The PDK used here is IHP SG13G2 with a modified .lib file: the timing, capacitance and power values were changed, while the .lef, .gds and wire RC files are unchanged. All results below are for the modified .lib, and differ from what the original PDK gives.

==> src/rtl/memory_reg_stage_module.sv <==
// MEM stage: data memory access plus the MEM/WB pipeline register.
// Define MEM_SUBWORD_EN to enable byte/half loads and stores with misalignment detection.
module memory_reg_stage_module #(
    parameter int DMEM_WORDS = 64
) (
    input  logic        clk,
    input  logic        rst,
    input  logic        RegWriteM,
    input  logic        ResultSrcM,
    input  logic        MemWriteM,
    input  logic [2:0]  funct3M,
    input  logic [31:0] ALUResultM,
    input  logic [31:0] WriteDataM,
    input  logic [4:0]  RdM,
    input  logic [31:0] PCPlus4M,
    output logic        RegWriteW,
    output logic        ResultSrcW,
    output logic [31:0] ALUResultW,
    output logic [31:0] ReadDataW,
    output logic [4:0]  RdW,
    output logic [31:0] PCPlus4W,
    output logic        MisalignW
);
    localparam int AW = $clog2(DMEM_WORDS);

    logic [31:0]   mem [DMEM_WORDS];
    logic [AW-1:0] wordIdx;
    logic [31:0]   rdWord;
    logic [31:0]   loadData;
    logic [31:0]   storeData;
    logic [3:0]    byteEn;
    logic          misalign;
    logic          unusedBits;

    // Upper address bits are dropped, so addresses alias modulo the memory size.
    assign wordIdx = ALUResultM[AW+1:2];
    assign rdWord  = mem[wordIdx];

`ifdef MEM_SUBWORD_EN
    logic [1:0]  offset;
    logic [7:0]  loadByte;
    logic [15:0] loadHalf;

    assign offset     = ALUResultM[1:0];
    assign loadByte   = rdWord[{offset, 3'b000} +: 8];
    assign loadHalf   = offset[1] ? rdWord[31:16] : rdWord[15:0];
    assign unusedBits = ^ALUResultM[31:AW+2];

    // funct3M[1:0] gives the access size; funct3M[2] selects zero-extension on loads.
    always_comb begin
        misalign  = 1'b0;
        byteEn    = 4'b1111;
        storeData = WriteDataM;
        loadData  = rdWord;
        case (funct3M[1:0])
            2'b00: begin
                byteEn    = 4'b0001 << offset;
                storeData = {4{WriteDataM[7:0]}};
                loadData  = {{24{loadByte[7] & ~funct3M[2]}}, loadByte};
            end
            2'b01: begin
                misalign  = offset[0];
                byteEn    = offset[1] ? 4'b1100 : 4'b0011;
                storeData = {2{WriteDataM[15:0]}};
                loadData  = {{16{loadHalf[15] & ~funct3M[2]}}, loadHalf};
            end
            default: misalign = (offset != 2'b00);
        endcase
        if (misalign) begin
            byteEn   = 4'b0000;
            loadData = 32'h0;
        end
    end
`else
    assign misalign   = 1'b0;
    assign byteEn     = 4'b1111;
    assign storeData  = WriteDataM;
    assign loadData   = rdWord;
    assign unusedBits = ^{ALUResultM[31:AW+2], ALUResultM[1:0], funct3M};
`endif

    // Memory is not reset; stores are only blocked while reset is asserted.
    always_ff @(posedge clk) begin
        if (rst && MemWriteM) begin
            for (int b = 0; b < 4; b++) begin
                if (byteEn[b]) mem[wordIdx][8*b +: 8] <= storeData[8*b +: 8];
            end
        end
    end

    always_ff @(posedge clk or negedge rst) begin
        if (!rst) begin
            RegWriteW  <= 1'b0;
            ResultSrcW <= 1'b0;
            ALUResultW <= 32'h0;
            ReadDataW  <= 32'h0;
            RdW        <= 5'h0;
            PCPlus4W   <= 32'h0;
            MisalignW  <= 1'b0;
        end else begin
            RegWriteW  <= RegWriteM;
            ResultSrcW <= ResultSrcM;
            ALUResultW <= ALUResultM;
            ReadDataW  <= loadData;
            RdW        <= RdM;
            PCPlus4W   <= PCPlus4M;
            MisalignW  <= misalign & (MemWriteM | ResultSrcM);
        end
    end
endmodule

==> config.mk <==
export PLATFORM = ihp-sg13g2
export DESIGN_NAME = memory_reg_stage_module
export DESIGN_NICKNAME = d
export VERILOG_FILES = /design/src/rtl/memory_reg_stage_module.sv
export SDC_FILE = /design/constraint.sdc
export NUM_CORES = 2
export LEC_CHECK = 0
export BUFFER_PORTS_ARGS = -buffer_cell sg13g2_buf_2
export CAP_MARGIN = 20
export CORE_MARGIN = 20
export CORE_UTILIZATION = 63
export CTS_BUF_LIST = sg13g2_buf_4 sg13g2_buf_8
export CTS_CLUSTER_DIAMETER = 50
export DETAILED_ROUTE_END_ITERATION = 8
export GPL_TIMING_DRIVEN = 0
export HOLD_SLACK_MARGIN = 0.1
export LIB_FILES = /design/modified/sg13g2_stdcell_typ_1p20V_25C.lib
export PLACE_DENSITY = 0.84
export SLEW_MARGIN = 20
export SYNTH_ARGS = -nofsm -noshare
export SYNTH_HDL_FRONTEND = slang
export SYNTH_SLANG_ARGS = --single-unit
==> constraint.sdc <==
create_clock -name clk -period 1.3 [get_ports clk]
set_input_delay 0.065 -clock clk [delete_from_list [all_inputs] [get_ports clk]]
set_output_delay 0.065 -clock clk [all_outputs]
set_load 0.02 [all_outputs]
==> ihp-sg13g2_excerpts/config.mk <==
# Some lines of ihp-sg13g2/config.mk
# The design's config.mk overrides what is set with ?=.
export DONT_USE_CELLS += \
sg13g2_lgcp_1 \
sg13g2_sighold \
sg13g2_slgcp_1 \
sg13g2_dfrbp_2
export CORE_MARGIN ?= 17.5
export PLACE_DENSITY ?= 0.65
export MIN_ROUTING_LAYER    ?= Metal2
export MAX_ROUTING_LAYER    ?= Metal5
==> ihp-sg13g2_excerpts/tech.lef <==
# Some lines of ihp-sg13g2/lef/sg13g2_tech.lef
LAYER Metal2
  TYPE ROUTING ;
  DIRECTION VERTICAL ;
  PITCH 0.48 ;
  WIDTH 0.20 ;
END Metal2
LAYER Metal3
  TYPE ROUTING ;
  DIRECTION HORIZONTAL ;
  PITCH 0.42 ;
  WIDTH 0.20 ;
END Metal3
LAYER Metal4
  TYPE ROUTING ;
  DIRECTION VERTICAL ;
  PITCH 0.48 ;
  WIDTH 0.20 ;
END Metal4
LAYER Metal5
  TYPE ROUTING ;
  DIRECTION HORIZONTAL ;
  PITCH 0.42 ;
  WIDTH 0.20 ;
END Metal5
# Some lines of ihp-sg13g2/lef/sg13g2_stdcell.lef
SITE CoreSite
  CLASS CORE ;
  SIZE 0.48 BY 3.78 ;
END CoreSite
==> ihp-sg13g2_excerpts/setRC.tcl <==
# Some lines of ihp-sg13g2/setRC.tcl
# Resistance in kohm and capacitance in pF, per um of wire. Final timing uses extracted values instead.
set_layer_rc -layer Metal2 -resistance 2.53519E-03 -capacitance 1.69121E-04
set_layer_rc -layer Metal3 -resistance 1.54329E-03 -capacitance 1.82832E-04
set_layer_rc -layer Metal4 -resistance 6.31424E-04 -capacitance 1.66454E-04
set_layer_rc -layer Metal5 -resistance 6.84051E-04 -capacitance 8.57431E-05
set_wire_rc -signal -resistance 2.07259E-03 -capacitance 1.73072E-04
set_wire_rc -clock -resistance 2.48603E-03 -capacitance 1.44812E-04
==> ihp-sg13g2_excerpts/modified/cells.lib <==
/* modified .lib (not the original values) */
/* An excerpt, not the whole library; the values are the modified ones that the flow read. Cells:
   for some kinds of gate, the type with the most total area after synthesis. It also covers part of
   the worst setup path after layout. Some of that path's arcs have their delay table, with only the
   index points near the path's slews and loads. The other tables are samples, cut to their first
   index points. Other cells, attributes and tables are omitted. */
/* /design/modified/sg13g2_stdcell_typ_1p20V_25C.lib (modified) */
library (sg13g2_stdcell_typ_1p20V_25C) {
  delay_model : table_lookup;
  capacitive_load_unit (1,pf);
  leakage_power_unit : "1pW";
  time_unit : "1ns";
  voltage_unit : "1V";
  nom_voltage : 1.2;
  power_lut_template (POWER_7x7ds1) {
    variable_1 : input_transition_time;
    variable_2 : total_output_net_capacitance;
  }
  lu_table_template (TIMING_DELAY_7x7ds1) {
    variable_1 : input_net_transition;
    variable_2 : total_output_net_capacitance;
  }
  power_lut_template (passive_POWER_7x1ds1) {
    variable_1 : input_transition_time;
  }
  cell (sg13g2_a22oi_1) {
    area : 10.8486;
    cell_leakage_power : 66.6552;
    pin (Y) {
      direction : "output";
      function : "!((A1*A2)+(B1*B2))";
      timing () {
        related_pin : "A1";
        timing_sense : negative_unate;
        timing_type : combinational;
        cell_rise (TIMING_DELAY_7x7ds1) {
          index_1 ("0.0186, 0.0966");
          index_2 ("0.001, 0.0234");
          values ( \
            "0.039475, 0.135452", \
            "0.0598804, 0.159765" \
          );
        }
      }
    }
    pin (A1) {
      direction : "input";
      capacitance : 0.00310361;
    }
    pin (A2) {
      direction : "input";
      capacitance : 0.00309569;
    }
    pin (B1) {
      direction : "input";
      capacitance : 0.00303787;
    }
    pin (B2) {
      direction : "input";
      capacitance : 0.00301539;
    }
  }
  cell (sg13g2_and2_1) {
    area : 9.072;
    cell_leakage_power : 108.712;
    pin (X) {
      direction : "output";
      function : "(A*B)";
    }
    pin (A) {
      direction : "input";
      capacitance : 0.00287309;
    }
    pin (B) {
      direction : "input";
      capacitance : 0.00286582;
    }
  }
  cell (sg13g2_and4_1) {
    area : 14.5152;
    pin (X) {
      direction : "output";
      function : "(A*B*C*D)";
      timing () {
        related_pin : "B";
        timing_sense : positive_unate;
        timing_type : combinational;
        cell_rise (TIMING_DELAY_7x7ds1) {
          index_1 ("0.174, 0.3294, 0.6408, 1.263");
          index_2 ("0.001, 0.0234");
          values ( \
            "0.178754, 0.262865", \
            "0.214916, 0.301948", \
            "0.268123, 0.361053", \
            "0.342167, 0.449112" \
          );
        }
      }
    }
    pin (A) {
      direction : "input";
      capacitance : 0.00267784;
    }
    pin (B) {
      direction : "input";
      capacitance : 0.00282024;
    }
    pin (C) {
      direction : "input";
      capacitance : 0.00281504;
    }
    pin (D) {
      direction : "input";
      capacitance : 0.00282404;
    }
  }
  cell (sg13g2_buf_2) {
    area : 9.072;
    pin (X) {
      direction : "output";
      function : "A";
      timing () {
        related_pin : "A";
        timing_sense : positive_unate;
        timing_type : combinational;
        cell_rise (TIMING_DELAY_7x7ds1) {
          index_1 ("0.0186, 0.0966, 0.174, 0.3294");
          index_2 ("0.0468, 0.078, 0.1296, 0.216");
          values ( \
            "0.141346, 0.190363, 0.270948, 0.405793", \
            "0.18449, 0.233453, 0.313982, 0.448567", \
            "0.21328, 0.262319, 0.342947, 0.477579", \
            "0.257283, 0.305523, 0.385682, 0.51996" \
          );
        }
      }
    }
    pin (A) {
      direction : "input";
      capacitance : 0.00256687;
    }
  }
  cell (sg13g2_buf_8) {
    area : 23.5872;
    cell_leakage_power : 651.129;
    pin (X) {
      direction : "output";
      function : "A";
      internal_power () {
        related_pin : "A";
        rise_power (POWER_7x7ds1) {
          index_1 ("0.0186, 0.0966");
          index_2 ("0.001, 0.1872, 0.312");
          values ( \
            "0.0642164, 0.0715608, 0.0719323", \
            "0.0629515, 0.0680335, 0.0697907" \
          );
        }
      }
    }
    pin (A) {
      direction : "input";
      capacitance : 0.00839446;
    }
  }
  cell (sg13g2_dfrbpq_1) {
    area : 48.9888;
    cell_leakage_power : 444.149;
    pin (Q) {
      direction : "output";
      function : "IQ";
      timing () {
        related_pin : "CLK";
        timing_sense : non_unate;
        timing_type : rising_edge;
        cell_rise (TIMING_DELAY_7x7ds1) {
          index_1 ("0.0186, 0.0966, 0.174");
          index_2 ("0.001, 0.0234, 0.039");
          values ( \
            "0.137555, 0.194969, 0.233087", \
            "0.170617, 0.228538, 0.266758", \
            "0.193206, 0.25102, 0.28923" \
          );
        }
      }
    }
    pin (CLK) {
      direction : "input";
      capacitance : 0.00312974;
      internal_power () {
        rise_power (passive_POWER_7x1ds1) {
          index_1 ("0.0186, 0.0966");
          values ( \
            "0.0152446, 0.0147115" \
          );
        }
      }
    }
    pin (D) {
      direction : "input";
      capacitance : 0.00160417;
    }
    pin (RESET_B) {
      direction : "input";
      capacitance : 0.00574793;
    }
    ff (IQ,IQN) {
      clear : "RESET_B'";
      clocked_on : "CLK";
      next_state : "D";
    }
  }
  cell (sg13g2_inv_1) {
    area : 5.4432;
    cell_leakage_power : 56.0728;
    pin (Y) {
      direction : "output";
      function : "!(A)";
    }
    pin (A) {
      direction : "input";
      capacitance : 0.00349829;
    }
  }
  cell (sg13g2_inv_8) {
    area : 18.144;
    pin (Y) {
      direction : "output";
      function : "!(A)";
      timing () {
        related_pin : "A";
        timing_sense : negative_unate;
        timing_type : combinational;
        cell_rise (TIMING_DELAY_7x7ds1) {
          index_1 ("0.0186, 0.0966");
          index_2 ("0.001, 0.1872");
          values ( \
            "0.0189448, 0.0981684", \
            "0.0348575, 0.147337" \
          );
        }
      }
    }
    pin (A) {
      direction : "input";
      capacitance : 0.0273899;
    }
  }
  cell (sg13g2_mux2_1) {
    area : 18.144;
    cell_leakage_power : 108.389;
    pin (X) {
      direction : "output";
      function : "(!S*A0)+(S*A1)";
      timing () {
        related_pin : "A0";
        timing_sense : positive_unate;
        timing_type : combinational;
        cell_rise (TIMING_DELAY_7x7ds1) {
          index_1 ("0.0186, 0.0966, 0.174");
          index_2 ("0.001, 0.0234");
          values ( \
            "0.0629876, 0.119291", \
            "0.0913016, 0.14787", \
            "0.110569, 0.16785" \
          );
        }
      }
      internal_power () {
        related_pin : "S";
        rise_power (POWER_7x7ds1) {
          index_1 ("0.0186, 0.0966");
          index_2 ("0.001, 0.0234, 0.039");
          values ( \
            "0.0172459, 0.017969, 0.0180213", \
            "0.0170723, 0.0177588, 0.0178697" \
          );
        }
      }
    }
    pin (A0) {
      direction : "input";
      capacitance : 0.00264152;
    }
    pin (A1) {
      direction : "input";
      capacitance : 0.00274038;
    }
    pin (S) {
      direction : "input";
      capacitance : 0.00479779;
    }
  }
  cell (sg13g2_nand2_1) {
    area : 7.2576;
    cell_leakage_power : 46.31;
    pin (Y) {
      direction : "output";
      function : "!(A*B)";
    }
    pin (A) {
      direction : "input";
      capacitance : 0.00274163;
    }
    pin (B) {
      direction : "input";
      capacitance : 0.00282921;
    }
  }
  cell (sg13g2_nand4_1) {
    area : 10.8864;
    pin (Y) {
      direction : "output";
      function : "!(A*B*C*D)";
      timing () {
        related_pin : "D";
        timing_sense : negative_unate;
        timing_type : combinational;
        cell_fall (TIMING_DELAY_7x7ds1) {
          index_1 ("0.0186, 0.0966");
          index_2 ("0.0234, 0.039, 0.0648");
          values ( \
            "0.195667, 0.287579, 0.439143", \
            "0.217489, 0.309671, 0.461848" \
          );
        }
      }
    }
    pin (A) {
      direction : "input";
      capacitance : 0.00272748;
    }
    pin (B) {
      direction : "input";
      capacitance : 0.00285982;
    }
    pin (C) {
      direction : "input";
      capacitance : 0.00287762;
    }
    pin (D) {
      direction : "input";
      capacitance : 0.00284937;
    }
  }
  cell (sg13g2_nor2_1) {
    area : 7.2576;
    cell_leakage_power : 56.388;
    pin (Y) {
      direction : "output";
      function : "!(A+B)";
      timing () {
        related_pin : "A";
        timing_sense : negative_unate;
        timing_type : combinational;
        cell_fall (TIMING_DELAY_7x7ds1) {
          index_1 ("0.3294, 0.6408");
          index_2 ("0.001, 0.0234, 0.039");
          values ( \
            "0.0918922, 0.224773, 0.283362", \
            "0.120762, 0.308018, 0.387715" \
          );
        }
      }
    }
    pin (A) {
      direction : "input";
      capacitance : 0.00352719;
    }
    pin (B) {
      direction : "input";
      capacitance : 0.00338611;
    }
  }
  cell (sg13g2_o21ai_1) {
    area : 9.072;
    cell_leakage_power : 64.5864;
    pin (Y) {
      direction : "output";
      function : "!((A1+A2)*B1)";
      timing () {
        related_pin : "A1";
        timing_sense : negative_unate;
        timing_type : combinational;
        cell_rise (TIMING_DELAY_7x7ds1) {
          index_1 ("0.0186, 0.0966");
          index_2 ("0.0234, 0.039");
          values ( \
            "0.243753, 0.360773", \
            "0.279075, 0.396402" \
          );
        }
      }
    }
    pin (A1) {
      direction : "input";
      capacitance : 0.00316926;
    }
    pin (A2) {
      direction : "input";
      capacitance : 0.00314016;
    }
    pin (B1) {
      direction : "input";
      capacitance : 0.00301705;
    }
  }
  cell (sg13g2_or4_1) {
    area : 14.5152;
    cell_leakage_power : 70.7421;
    pin (X) {
      direction : "output";
      function : "(A+B+C+D)";
      timing () {
        related_pin : "A";
        timing_sense : positive_unate;
        timing_type : combinational;
        cell_rise (TIMING_DELAY_7x7ds1) {
          index_1 ("0.0186, 0.0966, 0.174");
          index_2 ("0.001, 0.0234");
          values ( \
            "0.0425565, 0.0864303", \
            "0.0696969, 0.113474", \
            "0.0884514, 0.133007" \
          );
        }
      }
    }
    pin (A) {
      direction : "input";
      capacitance : 0.00295015;
    }
    pin (B) {
      direction : "input";
      capacitance : 0.00284675;
    }
    pin (C) {
      direction : "input";
      capacitance : 0.0028094;
    }
    pin (D) {
      direction : "input";
      capacitance : 0.00271581;
    }
  }
  cell (sg13g2_tiehi) {
    area : 7.2576;
    cell_leakage_power : 52.2595;
    pin (L_HI) {
      direction : "output";
      function : "1";
    }
  }
}
The following results are with the modified .lib, not the original.
# ---- Cells and area after synthesis, for the excerpt's cell types
# lib_cell count area_um2
set synth_cell_usage {}
lappend synth_cell_usage {dfrbpq_1 2151 105374.9}
lappend synth_cell_usage {mux2_1 2482 45033.4}
lappend synth_cell_usage {buf_8 321 7571.5}
lappend synth_cell_usage {a22oi_1 402 4361.1}
lappend synth_cell_usage {o21ai_1 237 2150.1}
lappend synth_cell_usage {nor2_1 172 1248.3}
lappend synth_cell_usage {buf_2 93 843.7}
lappend synth_cell_usage {nand2_1 67 486.3}
lappend synth_cell_usage {and2_1 29 263.1}
lappend synth_cell_usage {nand4_1 18 196.0}
lappend synth_cell_usage {or4_1 9 130.6}
lappend synth_cell_usage {inv_1 17 92.5}
lappend synth_cell_usage {and4_1 4 58.1}
lappend synth_cell_usage {tiehi 1 7.3}
lappend synth_cell_usage {{other types (22)} 1030 15787.1}
lappend synth_cell_usage {total 7033 183603.9}

# ---- Worst setup path after layout, arc by arc
# With extracted wires. A load is pins plus wire; the timer also models wire resistance, so a delay can differ from the table's value at that load.
dict set report layout_path_start {
  kind {input to register}
  input_arrival_ns 0.0650
}
# lib_cell pins edges wire_delay_in_ns input_slew_ns fanout load_cap_pF cell_delay_ns
set layout_path_arcs {}
lappend layout_path_arcs {buf_16 {A -> X} {fall -> fall} 0.0005 0.0010 4 0.0848 0.0758}
lappend layout_path_arcs {buf_16 {A -> X} {fall -> fall} 0.0060 0.0356 4 0.0474 0.0885}
lappend layout_path_arcs {buf_8 {A -> X} {fall -> fall} 0.0021 0.0280 1 0.0288 0.0865}
lappend layout_path_arcs {inv_8 {A -> Y} {fall -> rise} 0.0003 0.0291 5 0.0418 0.0392}
lappend layout_path_arcs {buf_2 {A -> X} {rise -> rise} 0.0001 0.0342 3 0.0871 0.2107}
lappend layout_path_arcs {buf_2 {A -> X} {rise -> rise} 0.0004 0.2049 8 0.1901 0.4395}
lappend layout_path_arcs {nor2_1 {A -> Y} {rise -> fall} 0.0031 0.4375 1 0.0044 0.1251}
lappend layout_path_arcs {o21ai_1 {A1 -> Y} {fall -> rise} 0.0000 0.0923 1 0.0294 0.3218}
lappend layout_path_arcs {and4_1 {B -> X} {rise -> rise} 0.0009 0.3410 1 0.0129 0.2630}
lappend layout_path_arcs {nand4_1 {D -> Y} {rise -> fall} 0.0002 0.0791 1 0.0336 0.2720}
dict set report layout_capture {
  arrival_time_ns 2.0020
  required_time_ns 1.7078
  setup_slack_ns -0.2942
}

The following results are with the modified .lib, not the original.
==> results list <==
- Clock Path Buffers: 4
* DRC violations left: 0
- Headroom to the max-slew limit came out at 72.2%.
* FF+latch count, synth: 2151
- Via count of the first global-routing pass: 77900
- The final reports fail on negative hold slack, max-fanout violations, negative setup slack.
- Pin count of the biggest net entering global routing: 17
* Number of distinct library cell variants in the gate-level netlist after synthesis: 36
- Maximum clock rate: 627 MHz
- The max-fanout violation count came to 9.
* Clock Sink Count: 2151
- Ratio of cells with drive above 1 in the final layout: 17.2%
- Die Footprint: 336000 µm²
- Endpoint kind of the worst setup timing path: register
- 213 I/O pins were placed.
* Detailed Place HPWL: 583000 µm
- Cells fill 80.2% of the core in the end.
- Initial antenna violation count: 15
- Setup-failing EPs final: 1206
* Pre-antenna DRT Iters: 6
* Mean routed wirelength per cell: 71.8 µm
- Once placement finished, the instance area stood at 206000 µm².
* Total length of routed Metal4 wires: 170000 µm
- Weighted congestion reported at the end of routability-driven placement: 0.632
- The first global-routing pass estimated 976000 µm of wire.
- Detailed router's first-iteration violation count: 14200
- Clock insertion delay at the later pin of the skew report: 0.62 ns
- Total number of tap cells: 0
- Across the routed clock network, the largest skew measured is 0.0231 ns.
- Slew at the pin closest to its max-slew limit: 0.697 ns
- Average via count per standard cell: 8.00
- Setup repair after global routing could not meet its margin everywhere.
- Clock-pin transition on the worst setup and hold timing paths: 0.04 ns
- Port buffer count: 176
* Overall power: 0.222 W
* Crit path DAT: 2.00 ns
- Once the floorplan was initialized, standard cells occupied 63.4% of the core.
* Primary FF master, synth: sg13g2_dfrbpq_1
- For this design the static power due to leakage is 4970 nW.
- The final-report hold violation count came to 1.
- In this run, CTS created clock tree buffers numbering 392.
- In the global route stage, overall resource usage came out at 28.8%.
* Cell at the root of the clock tree: sg13g2_buf_8
- WL Metal2: 264000 µm
- Along the worst path, the maximum fanout reaches 8.
- Number of max-capacitance violations reported: 0
- IR analysis of the VDD net gives a maximum drop of 0.0247 V.
* Final worst-path cycle share: 123%
- The H-tree was split into 6 levels.
* Total power density per cell area: 953 nW/µm²
* Yosys Warn Count: 1
- Result of the run: complete, but fails checks
- Leaving out fill and tap cells, the most frequent cell in the layout is sg13g2_mux2_1.
- The routed design uses 307000 µm of Metal3 wire.
- Once routing completed, OpenROAD measured the worst setup slack at -0.294 ns.
- The die is 580 µm wide.
* Path category of the worst min-delay check: input port to register
* Max-slew violation total from the final report: 0
- Each instance of the synthesized netlist takes up on average 26.1 µm².
* Most frequent cells in the layout: sg13g2_mux2_1 (2477), sg13g2_dfrbpq_1 (2141), sg13g2_tiehi (2048)
* Summed area of non-filler cells in the final layout: 232000 µm²
- Across all hold checks on the routed design, the worst slack comes to -0.427 ns.
* Row Count: 142
- The setup check on the worst reg-to-reg path leaves a slack of -0.20 ns.
* Portion of the post-synthesis area used by sequential elements: 57.4%
* Net count reported at finish: 10900
- The final route contains 87700 vias.
- In this run the remaining antenna-violating nets after routing total 0.
* GRT overflow: 0
- The core region is 290000 µm².
- Height of the die: 580 µm
- Type of the setup path with the least slack: input port to register
- CTS tree: done
- The area growth from synthesis to layout is 26.5%.
- The synthesized netlist occupies a cell area of 184000 µm².
* Post-Synthesis Cells: 7033
- STA classifies the critical path startpoint as an input port.
- Before CTS, the worst setup slack after placement is -3.68 ns.
- For the worst setup path, the data required time is 1.71 ns.
- After routing, the total negative slack on setup checks comes to -84.66 ns.
- Total Wirelength: 788000 µm
- After layout, the minimum clock period comes to 1.59 ns.
sequential cells by signal, indices dropped and copies added (netlist names):
name,flops
ALUResultW,32
PCPlus4W,32
RdW,5
ReadDataW,32
RegWriteW,1
ResultSrcW,1
mem,2048
power by group:
| part | internal [W] | total [W] | switching (W) |
|---|---|---|---|
| sequential | 0.133 | 0.135 | 0.00216 |
| combinational | 0.0128 | 0.0223 | 0.00954 |
| clock | 0.0432 | 0.0640 | 0.0208 |
| total | 0.189 | 0.222 | 0.0325 |
metal layers:
layer   vias to the layer above  GRT usage [%]  share of wire (%)
Metal1                    33300              -                  -
Metal2                    41300           53.7                 34
Metal3                    10300           42.8                 39
Metal4                     2738           16.7                 22
Metal5                        -           4.17                5.9
area by class of cell:
class | instances | area (µm²)
clock inverter | 103 | 755
clock buffer | 434 | 10200
sequential | 2151 | 105000
antenna | 22 | 120
buffer | 835 | 16700
multi-input combinational | 4015 | 64400
tie | 2049 | 14900
timing repair buffer | 1336 | 19700
inverter | 20 | 134
fill | 9001 | 57300
Yosys cell counts, types with 8 or more instances:
| cell | count | area [µm²] |
|---|---|---|
| sg13g2_a21o_1 | 25 | 318 |
| sg13g2_dfrbpq_1 | 2151 | 105000 |
| sg13g2_buf_16 | 33 | 1500 |
| sg13g2_mux2_1 | 2482 | 45000 |
| sg13g2_nand4_1 | 18 | 196 |
| sg13g2_or4_1 | 9 | 131 |
| sg13g2_buf_4 | 138 | 2000 |
| sg13g2_nand3_1 | 22 | 200 |
| sg13g2_o21ai_1 | 237 | 2150 |
| sg13g2_nor2_2 | 43 | 468 |
| sg13g2_a22oi_1 | 402 | 4360 |
| sg13g2_buf_1 | 260 | 1890 |
| sg13g2_a21oi_1 | 142 | 1290 |
| sg13g2_mux4_1 | 127 | 4840 |
| sg13g2_a221oi_1 | 191 | 2770 |
| sg13g2_inv_1 | 17 | 92.5 |
| sg13g2_buf_2 | 93 | 844 |
| sg13g2_nand2_1 | 67 | 486 |
| sg13g2_or3_1 | 8 | 102 |
| sg13g2_buf_8 | 321 | 7570 |
| sg13g2_nor2_1 | 172 | 1250 |
| sg13g2_and2_1 | 29 | 263 |
kinds of logic after synthesis:
| group | Yosys count | synth area share [%] |
|---|---|---|
| buffers and inverters | 865 | 7.58 |
| flip-flops | 2151 | 57.4 |
| multiplexers | 2609 | 27.2 |
| AO/OA/AOI/OAI | 997 | 5.93 |
| AND/OR/NAND/NOR | 409 | 1.92 |
| other | 2 | 0.00791 |
metrics by stage:
| step | instances | hold WS, ns |
|---|---|---|
| finish | 11000 | -0.427 |
| floorplan | 9080 | 0.0934 |
| global route | 10900 | -0.544 |
| detailed placement | 9984 | 0.159 |
| global placement | 9256 | 0.159 |
| CTS | 10900 | -0.514 |
final timing paths:
kind / startpoint / end / cells past startpoint
worst max-delay path: ALUResultM[2] / ReadDataW[24] / 10
max in group asynchronous: rst / PCPlus4W[20] / 6
min in group asynchronous: rst / ReadDataW[6] / 2
worst max register to register: mem[15][24] / ReadDataW[24] / 6
worst min-delay path: ALUResultM[6] / ALUResultW[6] / 1
worst min register to register: mem[33][9] / mem[33][9] / 1
what timing repair did:
action / 4_1_cts / 5_1_grt
hold buffers: 200 / 10
pin swaps: 129 / 64
setup endpoints to repair: 2141 / 511
gates resized for setup: 1205 / 159
setup buffers: 185 / 51
endpoints found under the hold margin: 532 / 18
critical path: stages:
cell and delay (ns):
sg13g2_buf_16 0.08, sg13g2_buf_16 0.09, sg13g2_buf_8 0.09, sg13g2_inv_8 0.04, sg13g2_buf_2 0.21, sg13g2_buf_2 0.44, sg13g2_nor2_1 0.13, sg13g2_o21ai_1 0.32
sg13g2_and4_1 0.26, sg13g2_nand4_1 0.27
(Power assumes the default switching activity.)
